--- src/rtl/fft_stage_sequencer_pkg.sv ---
// Shared definitions for the FFT stage sequencer: state encoding,
// stage-number width and the one-hot stage-enable helper.
package fft_pkg;

  localparam int STAGE_NUM_W = 3;

  typedef enum logic [2:0] {
    S_IDLE   = 3'd0,
    S_LOAD   = 3'd1,
    S_RUN    = 3'd2,
    S_GAP    = 3'd3,
    S_UNLOAD = 3'd4,
    S_DONE   = 3'd5,
    S_ERR    = 3'd6
  } seq_state_t;

  // One-hot enable mask for a stage number (widest possible stage set).
  function automatic logic [2**STAGE_NUM_W-1:0] stage_mask(input logic [STAGE_NUM_W-1:0] k);
    stage_mask    = '0;
    stage_mask[k] = 1'b1;
  endfunction

endpackage

--- src/rtl/fft_stage_watchdog.sv ---
// Per-stage timeout counter and sticky error flag for the FFT stage
// sequencer. Only compiled when STAGE_WATCHDOG_EN is defined.
`ifdef STAGE_WATCHDOG_EN
module fft_stage_watchdog #(
  parameter int STAGE_TIMEOUT = 64
) (
  input  logic clk,
  input  logic rst,
  input  logic run,        // sequencer is in RUN this cycle
  input  logic done_q,     // qualified stage_done this cycle
  input  logic clear_err,  // start accepted this cycle
  output logic timeout,    // last allowed RUN cycle passed without done
  output logic err
);

  localparam int CW = $clog2(STAGE_TIMEOUT + 1);
  localparam logic [CW-1:0] CNT_LAST = CW'(STAGE_TIMEOUT - 1);

  logic [CW-1:0] cnt_reg;
  logic          err_reg;

  // Cycle counter: zero outside RUN, so every RUN entry starts from zero.
  always_ff @(posedge clk) begin
    if (rst || !run) begin
      cnt_reg <= '0;
    end else begin
      cnt_reg <= cnt_reg + 1'b1;
    end
  end

  assign timeout = run && !done_q && (cnt_reg == CNT_LAST);

  // Sticky error flag: set on timeout, cleared by reset or an accepted start.
  always_ff @(posedge clk) begin
    if (rst || clear_err) begin
      err_reg <= 1'b0;
    end else if (timeout) begin
      err_reg <= 1'b1;
    end
  end

  assign err = err_reg;

endmodule
`endif

--- src/rtl/fft_stage_sequencer.sv ---
// Top-level FFT stage sequencer: load phase, one RUN per butterfly stage
// separated by a single idle GAP cycle, unload phase, then a done pulse.
// Optional per-stage watchdog enabled by defining STAGE_WATCHDOG_EN.
module fft_stage_sequencer
  import fft_pkg::*;
#(
  parameter int NUMSTAGES     = 5,
  parameter int XFER_CYCLES   = 2 ** (NUMSTAGES - 2),
  parameter int STAGE_TIMEOUT = 64
) (
  input  logic                   clk,
  input  logic                   rst,
  input  logic                   start,
  input  logic                   stage_done,
  output logic                   ld_data,
  output logic [NUMSTAGES-1:0]   en,
  output logic [STAGE_NUM_W-1:0] stage_num,
  output logic                   out_valid,
  output logic [NUMSTAGES-3:0]   xfer_idx,
  output logic                   busy,
  output logic                   fft_done,
  output logic                   err
);

  localparam int XW = NUMSTAGES - 2;
  localparam logic [XW-1:0]          XFER_LAST  = XW'(XFER_CYCLES - 1);
  localparam logic [STAGE_NUM_W-1:0] STAGE_LAST = STAGE_NUM_W'(NUMSTAGES - 1);

  // Reject configurations the counters cannot represent.
  if (NUMSTAGES < 3 || NUMSTAGES > 2 ** STAGE_NUM_W || STAGE_TIMEOUT < 2) begin : g_param_check
    $error("fft_stage_sequencer: unsupported NUMSTAGES or STAGE_TIMEOUT");
  end

  seq_state_t             state_reg, state_next;
  logic [XW-1:0]          xfer_reg, xfer_next;
  logic [STAGE_NUM_W-1:0] stage_reg, stage_next;
  logic                   run_arm_reg;
  logic                   en_on;
  logic                   done_q;
  logic                   timeout;

  // stage_done only counts from the second RUN cycle; a level left over
  // from the previous stage is still visible in GAP and the first RUN cycle.
  assign done_q = stage_done && run_arm_reg;

`ifdef STAGE_WATCHDOG_EN
  fft_stage_watchdog #(
    .STAGE_TIMEOUT(STAGE_TIMEOUT)
  ) u_watchdog (
    .clk      (clk),
    .rst      (rst),
    .run      (state_reg == S_RUN),
    .done_q   (done_q),
    .clear_err(start && ((state_reg == S_IDLE) || (state_reg == S_ERR))),
    .timeout  (timeout),
    .err      (err)
  );
`else
  assign timeout = 1'b0;
  assign err     = 1'b0;
`endif

  // State, beat counter, stage counter and RUN qualification flag.
  always_ff @(posedge clk) begin
    if (rst) begin
      state_reg   <= S_IDLE;
      xfer_reg    <= '0;
      stage_reg   <= '0;
      run_arm_reg <= 1'b0;
    end else begin
      state_reg   <= state_next;
      xfer_reg    <= xfer_next;
      stage_reg   <= stage_next;
      run_arm_reg <= (state_reg == S_RUN);
    end
  end

  // Next-state logic and Moore outputs decoded from the current state.
  always_comb begin
    state_next = state_reg;
    xfer_next  = xfer_reg;
    stage_next = stage_reg;
    ld_data    = 1'b0;
    en_on      = 1'b0;
    out_valid  = 1'b0;
    busy       = 1'b1;
    fft_done   = 1'b0;
    case (state_reg)
      S_IDLE: begin
        busy = 1'b0;
        if (start) begin
          state_next = S_LOAD;
          xfer_next  = '0;
          stage_next = '0;
        end
      end
      S_LOAD: begin
        ld_data   = 1'b1;
        xfer_next = xfer_reg + 1'b1;
        if (xfer_reg == XFER_LAST) begin
          state_next = S_RUN;
          xfer_next  = '0;
          stage_next = '0;
        end
      end
      S_RUN: begin
        en_on = 1'b1;
        if (done_q) begin
          state_next = (stage_reg == STAGE_LAST) ? S_UNLOAD : S_GAP;
        end else if (timeout) begin
          state_next = S_ERR;
        end
      end
      S_GAP: begin
        // stage_num steps only as GAP ends, so it is stable across RUN+GAP.
        state_next = S_RUN;
        stage_next = stage_reg + 1'b1;
      end
      S_UNLOAD: begin
        out_valid = 1'b1;
        xfer_next = xfer_reg + 1'b1;
        if (xfer_reg == XFER_LAST) begin
          state_next = S_DONE;
          xfer_next  = '0;
        end
      end
      S_DONE: begin
        fft_done   = 1'b1;
        state_next = S_IDLE;
      end
      S_ERR: begin
        if (start) begin
          state_next = S_LOAD;
          xfer_next  = '0;
          stage_next = '0;
        end
      end
      default: begin
        state_next = S_IDLE;
      end
    endcase
  end

  assign en        = en_on ? NUMSTAGES'(stage_mask(stage_reg)) : '0;
  assign stage_num = stage_reg;
  assign xfer_idx  = xfer_reg;

endmodule

--- config.mk ---
export PLATFORM = asap7
export DESIGN_NAME = fft_stage_sequencer
export DESIGN_NICKNAME = d
export VERILOG_FILES = /design/src/rtl/fft_stage_sequencer_pkg.sv /design/src/rtl/fft_stage_watchdog.sv /design/src/rtl/fft_stage_sequencer.sv
export SDC_FILE = /design/constraint.sdc
export NUM_CORES = 1
export LEC_CHECK = 0
export ABC_AREA = 1
export BUFFER_PORTS_ARGS = -buffer_cell BUFx2_ASAP7_75t_R
export CORE_UTILIZATION = 55
export CORNER = WC
export DETAILED_ROUTE_END_ITERATION = 10
export PLACE_DENSITY = 0.81
export SYNTH_ARGS = -nofsm -noshare
export SYNTH_HDL_FRONTEND = slang
export SYNTH_SLANG_ARGS = --single-unit
--- constraint.sdc ---
# times in ps, capacitances in fF
create_clock -name clk -period 590 [get_ports clk]
set_input_delay 118 -clock clk [delete_from_list [all_inputs] [get_ports clk]]
set_output_delay 118 -clock clk [all_outputs]
set_load 2 [all_outputs]
Yosys cells after proc, flatten, opt, wreduce, memory -nomap -nowiden
Cells that the tools add are included.
- register bits: 10
- bits of input ports: 4
- output and inout port bits: 16
- logic and storage cells: 49
- add/sub/neg operators: 2
- order comparisons: 2
- equal/unequal tests: 12
- muxes and demuxes: 19
- reduce and logical (&&, ||, !) cells: 10
- operator list (kind ; number):
    2-to-1 mux 3 bit ; 8
    equality test 3 bit, second input constant ; 5
    one-hot mux 3 bit (5 select lines) ; 1
    one-hot mux 3 bit (3 select lines) ; 1
    adder 3 x 1 -> 3 bit, second input constant ; 2
    equality test 3 x 2 -> 1 bit, second input constant ; 2
    2-to-1 mux 1 bit ; 6
    inequality test 2 bit, second input constant ; 3
    one-hot mux 3 bit (2 select lines) ; 1
    2-to-1 mux 5 bit ; 1
    < comparator 3 x 4 -> 1 bit, second input constant ; 1
    AND reduction 4 bit ; 1
    OR reduction 2 bit ; 2
    demux 1 bit (select 3 bit) ; 1
    equality test 3 x 1 -> 1 bit, second input constant ; 1
    greater-or-equal comparator 3 x 1 -> 1 bit, second input constant ; 1
    logical NOT 3 bit ; 1
    AND reduction 3 bit ; 1
    nonzero test 3 bit ; 1
    logical AND 1 bit ; 2
    inequality test 2 x 1 -> 1 bit, second input constant ; 1
    AND reduction 2 bit ; 1
    nonzero test 2 bit ; 1

Depth between registers and ports, before layout
Gate-level depths: netlist (run 1).
- word-level depth: 5
- gate-level depth with buffers: 8

Worst setup path after synthesis (run 1)
Ideal clock, no wire load.
- kind: reg-to-output
- start point: register state_reg[1]
- end point: output en[2]
- arrival: 275.3 ps
- data required time: 472.0 ps
- path slack: 196.7 ps
- stages on the path, launching flop included: 5
- path through: DFFHQNx1 > INVx4 > NAND3x2 > INVx1 > AND4x1
- cells in the longest elaborated chain, start to end: 3
- ends and longest elaborated chain (item ; line ; text):
    start, declared ; fft_stage_sequencer.sv:34 ; seq_state_t state_reg, state_next;
    start signal, assigned ; fft_stage_sequencer.sv:71 ; state_reg <= state_next;
    equality test 3 x 2 -> 1 bit ; fft_stage_sequencer.sv:88 ; case (state_reg)
    2-to-1 mux 1 bit ; fft_stage_sequencer.sv:88 ;
    2-to-1 mux 5 bit ; fft_stage_sequencer.sv:144 ; assign en = en_on ? NUMSTAGES'(stage_mask(stage_reg)) : '0;
    end, declared ; fft_stage_sequencer.sv:16 ; output logic [NUMSTAGES-1:0] en,
No other way between the ends.

Final worst setup path (run 1)
- start point: register state_reg[2]
- end point: output en[0]
Same word-level chain as after synthesis.

==> reports/results.tsv, run 1 <==
metric	value	unit
root_buffer	BUFx2	
globalplace.congestion	0.4913	
drc	0	
grt_overflow	0	
netlist_area	12.57	sq um
hpwl	174	um
yosysWarningCount	1	
post_cts.repair.setup_buffers	0	
grt_pass1_wl	341	um
setup_viol	0	
fin_nets	128	
dieWidth	6.780	um
fmaxAchievable	1910	MHz
cts_sinks	10	
initialDrtViolationCount	0	
final_util	67.18	%
die-area	45.97	sq um
postRouteAntennaNets	0	
area_delta_synth_final	16.59	%
cp_max_fo	7	
vias	891	
status	completed	
htreeDepth	1	
synth_cell_types	27	
rrSetupSlack	205	ps
layout-drive-gt1-share	32.52	%
initial_core_util	57.62	%
relSlewSlack	44.83	%
crit-reg2reg-launch	state_reg[2]$_SDFFE_PP0P_	
fin_crit	523.5	ps
drt-pass1-iter-count	1	
synth.avg_cell_area	0.1197	sq um
power.leakage	186.4	nW
synth.ff_latch_count	10	
grt_pass1_vias	826	
yosysSeqAreaShare	23.20	%
path_cells	NAND3x2 -> INVx1 -> AND3x1 -> BUFx2	
core-area	21.81	sq um
track_usage	6.115	%
slowest_stage	DFFHQNx1	
cts_buffers	3	
worst_setup_path_end_kind	output port	
setup_tns	0	ps
vias_per_cell	5.675	
reg2regPathDepth	6	
finalHoldViolCount	0	
cts-root-to-sink-buffers	2	
min_to	state_reg[1]$_SDFFE_PP0P_	
maxCapViolCount	0	
min_delay_path_depth	2	
cts_tree	done	
powerDensity	6666	nW/um^2
slowest_delay	147	ps
start_kind	flip-flop	
clkTransAtPathRegs	34	ps
postCtsHoldBufs	0	
ys_top_cells_by_area	DFFHQNx1, NOR2x1, OAI21x1	
worst_pin_slew	176.5	ps
critPathRequiredTime	472	ps
avgRoutedWirePerCell	1.312	um
cts_resized	0	
fillers	135	
hold_class	in -> reg	
yosysTopAreaCellShare	23.20	%
rows	17	
io_buffers	18	
max-vdd-ir-drop	2.611	mV
insertion_delay	59	ps
grt_max_degree	11	
r2r_end	state_reg[0]$_SDFFE_PP0P_	
multi_input_area	7.961	sq um
rsz0062_at_grt	false	
n_antenna_cell	0	
pin_count	20	
timing.final.crit_share	88.72	%
wirelength	206	um
finalClockSkew	4.490	ps
crit_family	flip-flops	
drv_slew	0	
syn_inst	105	
synth.largest_area_cell	DFFHQNx1	
crit_buf_inv	2	
synth_nets	109	
regArea	2.916	sq um
hp-start	rst	
die_h	6.780	um
crit_type	reg -> out	
critPathArrivalTime	405	ps
## worst max path at each step
stage,depth (start not counted),start,endpoint
6_report,4,state_reg[2]$_SDFFE_PP0P_,en[0]
5_1_grt,4,state_reg[2]$_SDFFE_PP0P_,en[0]
4_1_cts,4,state_reg[2]$_SDFFE_PP0P_,en[0]
3_5_place_dp,4,state_reg[2]$_SDFFE_PP0P_,en[0]
3_3_place_gp,4,state_reg[2]$_SDFFE_PP0P_,en[2]
2_1_floorplan,4,state_reg[1]$_SDFFE_PP0P_,en[2]
## metrics by stage
step / cell area [sq um] / std cells / hold WS, ps / power, W / setup slack [ps]
detailed placement: 14.32 / 153 / 106.3 / 0.00008638 / 137.2
global route: 14.65 / 157 / 103.5 / 0.0001010 / 53.35
floorplan: 12.57 / 105 / 105.3 / 0.00007923 / 196.7
global placement: 14.32 / 153 / 106.3 / 0.00008564 / 143.1
CTS: 14.65 / 157 / 101.6 / 0.00009807 / 66.09
finish: 14.65 / 157 / 100.4 / 0.00009768 / 66.52
## layer usage
| metal | global-route usage [%] | vias up | routed length, um |
|---|---|---|---|
| M6 | 0 | 0 | 0 |
| M4 | 3.080 | 12 | 22 |
| M2 | 12.03 | 474 | 76 |
| M1 | - | 365 | - |
| M7 | 0 | - | 0 |
| M3 | 12.16 | 40 | 100 |
| M5 | 2.660 | 0 | 7 |
## cells in the mapped netlist
cell,instances
AND2x2,3
AND3x1,2
AND4x1,1
AO21x1,2
AOI211x1,1
AOI21x1,9
BUFx12f,1
BUFx2,2
BUFx6f,1
DFFHQNx1,10
INVx1,12
INVx2,2
INVx3,1
INVx4,1
INVx8,2
NAND2x1,8
NAND2x2,3
NAND3x1,4
NAND3x2,1
NOR2x1,18
NOR2x2,3
NOR3x1,1
OA21x2,2
OAI21x1,10
OAI22x1,1
OR3x1,3
TIELOx1,1
## cells by family (layout without fill, tap and decap cells)
kind of cell / after synthesis / after routing / synth area share (%)
compound gates: 25 / 25 / 23.20
simple gates: 47 / 47 / 40.14
flops: 10 / 10 / 23.20
other cells: 1 / 1 / 0.3480
buf+inv: 22 / 40 / 13.11
## area by class of cell
class                           count  area share (%)
Inverter                           18           7.463
Tie cell                            1          0.2985
Clock buffer                        4           2.289
Multi-Input combinational cell     72           54.33
Sequential cell                    10           19.90
Tap cell                           34           6.766
Timing Repair Buffer               18           8.955
## layout by cell type (no fill, tap or decap)
cell      netlist  final
BUFx2           2     21
NOR2x1         18     18
INVx1          12     12
OAI21x1        10     10
DFFHQNx1       10     10
AOI21x1         9      9
NAND2x1         8      8
NAND3x1         4      4
OR3x1           3      3
NAND2x2         3      3
NOR2x2          3      3
AND2x2          3      3
INVx2           2      2
INVx8           2      2
AND3x1          2      2
OA21x2          2      2
AO21x1          2      2
INVx4           1      1
NAND3x2         1      1
AND4x1          1      1
AOI211x1        1      1
INVx3           1      1
OAI22x1         1      1
NOR3x1          1      1
TIELOx1         1      1
BUFx4f          0      1
## power breakdown
group | internal (W) | total [W] | leakage, nW | switching (W)
Clock | 0.00000645 | 0.0000123 | 4.71 | 0.00000584
Combinational | 0.0000198 | 0.0000572 | 156 | 0.0000373
Sequential | 0.0000216 | 0.0000282 | 25.9 | 0.00000663
No activity file was read; power rests on OpenSTA's default activity.
==> run 2: changes to the inputs <==
--- a/config.mk
+++ b/config.mk
@@ -7,10 +7,10 @@
 export LEC_CHECK = 0
 export ABC_AREA = 1
 export BUFFER_PORTS_ARGS = -buffer_cell BUFx2_ASAP7_75t_R
-export CORE_UTILIZATION = 55
+export CORE_UTILIZATION = 49
 export CORNER = WC
 export DETAILED_ROUTE_END_ITERATION = 10
-export PLACE_DENSITY = 0.81
+export PLACE_DENSITY = 0.76
 export SYNTH_ARGS = -nofsm -noshare
 export SYNTH_HDL_FRONTEND = slang
 export SYNTH_SLANG_ARGS = --single-unit
==> constraint.sdc (replaced) <==
# times in ps, capacitances in fF
create_clock -name clk -period 470 [get_ports clk]
set_input_delay 94 -clock clk [delete_from_list [all_inputs] [get_ports clk]]
set_output_delay 94 -clock clk [all_outputs]
set_load 2 [all_outputs]
==> run 2 against run 1 <==
Setup slack worse by 51 ps. Combinational power is 32% higher. Die area is 8.6% higher. Critical path depth stayed put. Register-to-register slack worse by 110 ps. Global-route usage is 0.53 points lower. Non-clock buffer count is 3 higher. Sequential cell count stayed put. Utilization is 6.4 points lower. Clock-buffer cell count is 1 lower. Clock skew is 1.3 ps lower. Critical endpoint is now en[2]. Largest cell class unchanged.
==> reports/results.tsv, run 2 (synthesis gave the netlist of run 1 again) <==
metric	value	unit	change
powerDensity	8151	nW/um^2	+22%
root_buffer	BUFx2		
rsz0062_at_grt	false		
grt_pass1_vias	870		+5.3%
fmaxAchievable	2201	MHz	
core-area	24.41	sq um	+12%
clkTransAtPathRegs	28	ps	-6 ps
fin_crit	454.4	ps	
critPathArrivalTime	360	ps	-45 ps
die_h	7.064	um	+4.2%
wirelength	212	um	+2.9%
area_delta_synth_final	17.98	%	
cts_tree	done		
n_antenna_cell	0		unchanged
cts-root-to-sink-buffers	2		unchanged
final_common_cell	BUFx2		
layout-drive-gt1-share	34.40	%	+1.9 points
setup_viol	0		unchanged
htreeDepth	1		unchanged
final_util	60.75	%	-6.4 points
avgRoutedWirePerCell	1.317	um	+0.36%
cp_max_fo	7		unchanged
rows	18		+1
max-vdd-ir-drop	3.683	mV	+41%
timing.final.crit_share	96.68	%	
track_usage	5.581	%	-0.53 points
worst_setup_path_end_kind	output port		
status	completed		
final_cell_mix	BUFx2, NOR2x1, INVx1		
grt_overflow	0		unchanged
drt-pass1-iter-count	2		+1
postRouteAntennaNets	0		unchanged
finalClockSkew	3.162	ps	-1.328 ps
hpwl	181.9	um	+4.5%
initial_core_util	51.49	%	-6.1 points
grt_max_degree	11		unchanged
vias	905		+1.6%
fin_nets	131		+2.3%
globalplace.congestion	0.4762		-3.1%
drv_slew	0		unchanged
initialDrtViolationCount	5		+5
cts_buffers	3		unchanged
path_cells	NAND3x2 -> INVx1 -> AND4x1 -> BUFx2		
hold_class	in -> reg		
worst_pin_slew	92.12	ps	-84.42 ps
slowest_delay	129	ps	-18 ps
finalHoldViolCount	0		unchanged
die-area	49.90	sq um	+8.6%
insertion_delay	56	ps	-3 ps
relSlewSlack	71.21	%	+26 points
cts_sinks	10		unchanged
postCtsHoldBufs	0		unchanged
vias_per_cell	5.621		-0.95%
pin_count	20		unchanged
grt_pass1_wl	358	um	+5.0%
slowest_stage	DFFHQNx2		
maxCapViolCount	0		unchanged
io_buffers	18		unchanged
dieWidth	7.064	um	+4.2%
setup_tns	0	ps	unchanged
power.leakage	189.0	nW	+1.4%
start_kind	flip-flop		
drc	0		unchanged
crit_type	reg -> out		
critPathRequiredTime	376	ps	-96 ps
-- run 2: layout make-up --
class / count / area (sq um)
sequential: 10 / 2.931
multi-input combinational: 72 / 7.961
tap: 36 / 1.050
tie: 1 / 0.04374
fill: 164 / 9.579
inverter: 18 / 1.094
clock buffer: 3 / 0.2187
timing repair buffer: 21 / 1.531
-- run 2: metal layers --
layer  part of all wire [%]  up-vias  global-route usage, %  wire length, um
M7                        0        -                      0                0
M6                        0        0                      0                0
M5                      5.7        0                  2.901               12
M4                      6.1       20                  1.085               13
M3                       50       46                  11.22              105
M2                       38      469                  12.04               81
M1                        -      370                      -                -
-- run 2: power by group --
| group | total [W] | switching (W) | internal (W) |
|---|---|---|---|
| clock | 0.0000112 | 0.00000612 | 0.00000510 |
| combinational | 0.0000755 | 0.0000495 | 0.0000258 |
| sequential | 0.0000342 | 0.00000672 | 0.0000274 |
| total | 0.000121 | 0.0000623 | 0.0000584 |
-- run 2: per-stage QoR --
step / hold slack [ps] / instances / setup slack (ps) / cell area [sq um] / power (W)
after CTS: 80.55 / 161 / 3.113 / 14.81 / 0.0001214
final: 80.84 / 161 / 15.58 / 14.83 / 0.0001209
after global routing: 78.83 / 161 / 4.921 / 14.83 / 0.0001261
after global placement: 105.9 / 157 / 66.41 / 14.52 / 0.0001090
after detailed placement: 109.6 / 157 / 59.66 / 14.52 / 0.0001096
after floorplan: 105.3 / 105 / 100.7 / 12.57 / 0.00009942
-- run 2: critical path: cells and delay by family, from the launching register on --
kind,cells,cell delay (ps)
flip-flops,1,129
AND/OR/NAND/NOR,2,97
buffers and inverters,2,76
-- run 2: final timing paths --
check	slack (ps)	depth (start not counted)	from	end
setup / recovery	16	4	state_reg[0]$_SDFFE_PP0P_	en[2]
hold / removal	81	2	rst	stage_num[0]$_SDFFE_PP0P_
hold reg to reg	109	3	xfer_idx[2]$_SDFFE_PP0P_	xfer_idx[2]$_SDFFE_PP0P_
setup reg to reg	92	7	state_reg[2]$_SDFFE_PP0P_	xfer_idx[1]$_SDFFE_PP0P_
-- run 2: timing repair --
action | CTS | global route
endpoints found under the setup margin | 2 | 3
pin swaps | 0 | 0
cloned | 0 | 0
setup buffers | 1 | 0
gates resized for setup | 0 | 1
==> run 3: changes to the inputs <==
--- a/config.mk
+++ b/config.mk
@@ -7,10 +7,10 @@
 export LEC_CHECK = 0
 export ABC_AREA = 1
 export BUFFER_PORTS_ARGS = -buffer_cell BUFx2_ASAP7_75t_R
-export CORE_UTILIZATION = 49
+export CORE_UTILIZATION = 59
 export CORNER = WC
 export DETAILED_ROUTE_END_ITERATION = 10
-export PLACE_DENSITY = 0.76
+export PLACE_DENSITY = 0.86
 export SYNTH_ARGS = -nofsm -noshare
 export SYNTH_HDL_FRONTEND = slang
 export SYNTH_SLANG_ARGS = --single-unit
==> constraint.sdc (replaced) <==
# times in ps, capacitances in fF
create_clock -name clk -period 565 [get_ports clk]
set_input_delay 113 -clock clk [delete_from_list [all_inputs] [get_ports clk]]
set_output_delay 113 -clock clk [all_outputs]
set_load 2 [all_outputs]
==> run 3 against run 2 <==
Global-route usage up 1.3 points. Routed wire length up 3.8%. Power down 18%. Die area down 12%. Sequential share of layout area up 0.28 points. Setup slack better by 49 ps. Critical endpoint is now out_valid. Highest routed layer unchanged.
==> reports/results.tsv, run 3 (synthesis gave the netlist of run 1 again) <==
metric	value	unit	change
pin_count	20		unchanged
dieWidth	6.615	um	-6.4%
maxCapViolCount	0		unchanged
die-area	43.76	sq um	-12%
cts_resized	0		unchanged
placedCellCount	152		-3.2%
power.leakage	186.1	nW	-1.5%
max-vdd-ir-drop	2.276	mV	-38%
wirelength	220	um	+3.8%
powerDensity	6795	nW/um^2	-17%
vias	884		-2.3%
finalPower	0.00009887	W	-18%
rrSetupSlack	152	ps	+60 ps
post_cts.repair.setup_buffers	0		-1
final_cells	155		-3.7%
cts-root-to-sink-buffers	2		unchanged
grt_max_degree	11		unchanged
hpwl	186	um	+2.3%
postRouteAntennaNets	0		unchanged
worstSetupStartpoint	state_reg[2]$_SDFFE_PP0P_		
postCtsHoldBufs	0		unchanged
crit_family	flip-flops		
cts_sinks	10		unchanged
core-area	19.60	sq um	-20%
cts_buffers	3		unchanged
die_h	6.615	um	-6.4%
htreeDepth	1		unchanged
fin_nets	129		-1.5%
layout-drive-gt1-share	32.52	%	-1.9 points
crit_type	reg -> out		
worst_pin_slew	162.8	ps	+70.71 ps
setup_viol	0		unchanged
rsz0062_at_grt	false		
clkTransAtPathRegs	27	ps	about the same
setup_tns	0	ps	unchanged
slowest_stage	DFFHQNx1		
avgRoutedWirePerCell	1.419	um	+7.8%
cp_max_fo	6		-1
relSlewSlack	49.12	%	-22 points
initialDrtViolationCount	18		+13
track_usage	6.925	%	+1.3 points
finalHoldViolCount	0		unchanged
fin_crit	500.4	ps	
drc	0		unchanged
crit_buf_inv	3		+1
fmaxAchievable	1999	MHz	
initial_core_util	64.14	%	+13 points
n_antenna_cell	0		unchanged
finalClockSkew	3.761	ps	+0.5990 ps
path_cells	BUFx2 -> INVx8 -> NAND2x2 -> NOR2x2 -> BUFx2		
root_buffer	BUFx2		
final_common_cell	BUFx2		
vias_per_cell	5.703		+1.5%
io_buffers	18		unchanged
status	completed		
crit_top_cell	BUFx2		
grt_pass1_wl	372	um	+3.9%
grt_overflow	0		unchanged
crit-reg2reg-launch	state_reg[2]$_SDFFE_PP0P_		
final_cell_mix	BUFx2, NOR2x1, INVx1		
rows	16		-2
hold_class	in -> reg		
grt_pass1_vias	911		+4.7%
globalplace.congestion	0.4946		+3.9%
insertion_delay	57	ps	about the same
cts_tree	done		
hp-start	rst		
drv_slew	0		unchanged
start_kind	flip-flop		
area_delta_synth_final	15.78	%	
timing.final.crit_share	88.56	%	
drt-pass1-iter-count	2		unchanged
critPathRequiredTime	452	ps	+76 ps
critPathArrivalTime	387	ps	+27 ps
slowest_delay	134	ps	+4 ps
worst_setup_path_end_kind	output port		
==> run 3: changes by cell type in the layout (fill, tap and decap cells not counted), sizes merged <==
cell | before | now
BUF | 24 | 22
==> run 3: final timing paths <==
path                            depth (start not counted)                        end
worst min register to register                          3   xfer_idx[1]$_SDFFE_PP0P_
worst max-delay path                                    5                  out_valid
worst max register to register                          7  state_reg[2]$_SDFFE_PP0P_
worst min-delay path                                    2  state_reg[2]$_SDFFE_PP0P_
==> run 3: power by group <==
group	leakage, nW	switching (W)	internal [W]
combinational	157	0.0000394	0.0000206
clock	2.83	0.00000500	0.00000424
sequential	25.9	0.00000685	0.0000226
total	186	0.0000513	0.0000474
==> run 3: routing by layer <==
layer  track usage (%)  wire [um]  vias up
M2               12.94         72      458
M3               14.52        112       43
M6                   0          0        0
M5               3.313         10        0
M4               2.941         24       16
M1                   -          -      367
M7                   0          0        -
==> run 3: through the flow <==
stage | instance area, sq um | setup slack, ps | util [%] | hold WS (ps)
floorplan | 12.57 | 176.7 | - | 105.3
finish | 14.55 | 64.62 | 74.26 | 100.2
detailed placement | 14.33 | 131.0 | 73.14 | 109.6
global route | 14.55 | 42.95 | 74.26 | 96.15
CTS | 14.55 | 63.25 | 74.26 | 97.75
global placement | 14.33 | 137.4 | 73.14 | 105.8
==> run 3: cell type report <==
cell class / instances / area, sq um
Tap cell: 32 / 0.9331
Inverter: 18 / 1.094
Tie cell: 1 / 0.04374
Timing Repair Buffer: 19 / 1.385
Sequential cell: 10 / 2.916
Clock buffer: 3 / 0.2187
Multi-Input combinational cell: 72 / 7.961
Fill cell: 119 / 5.045
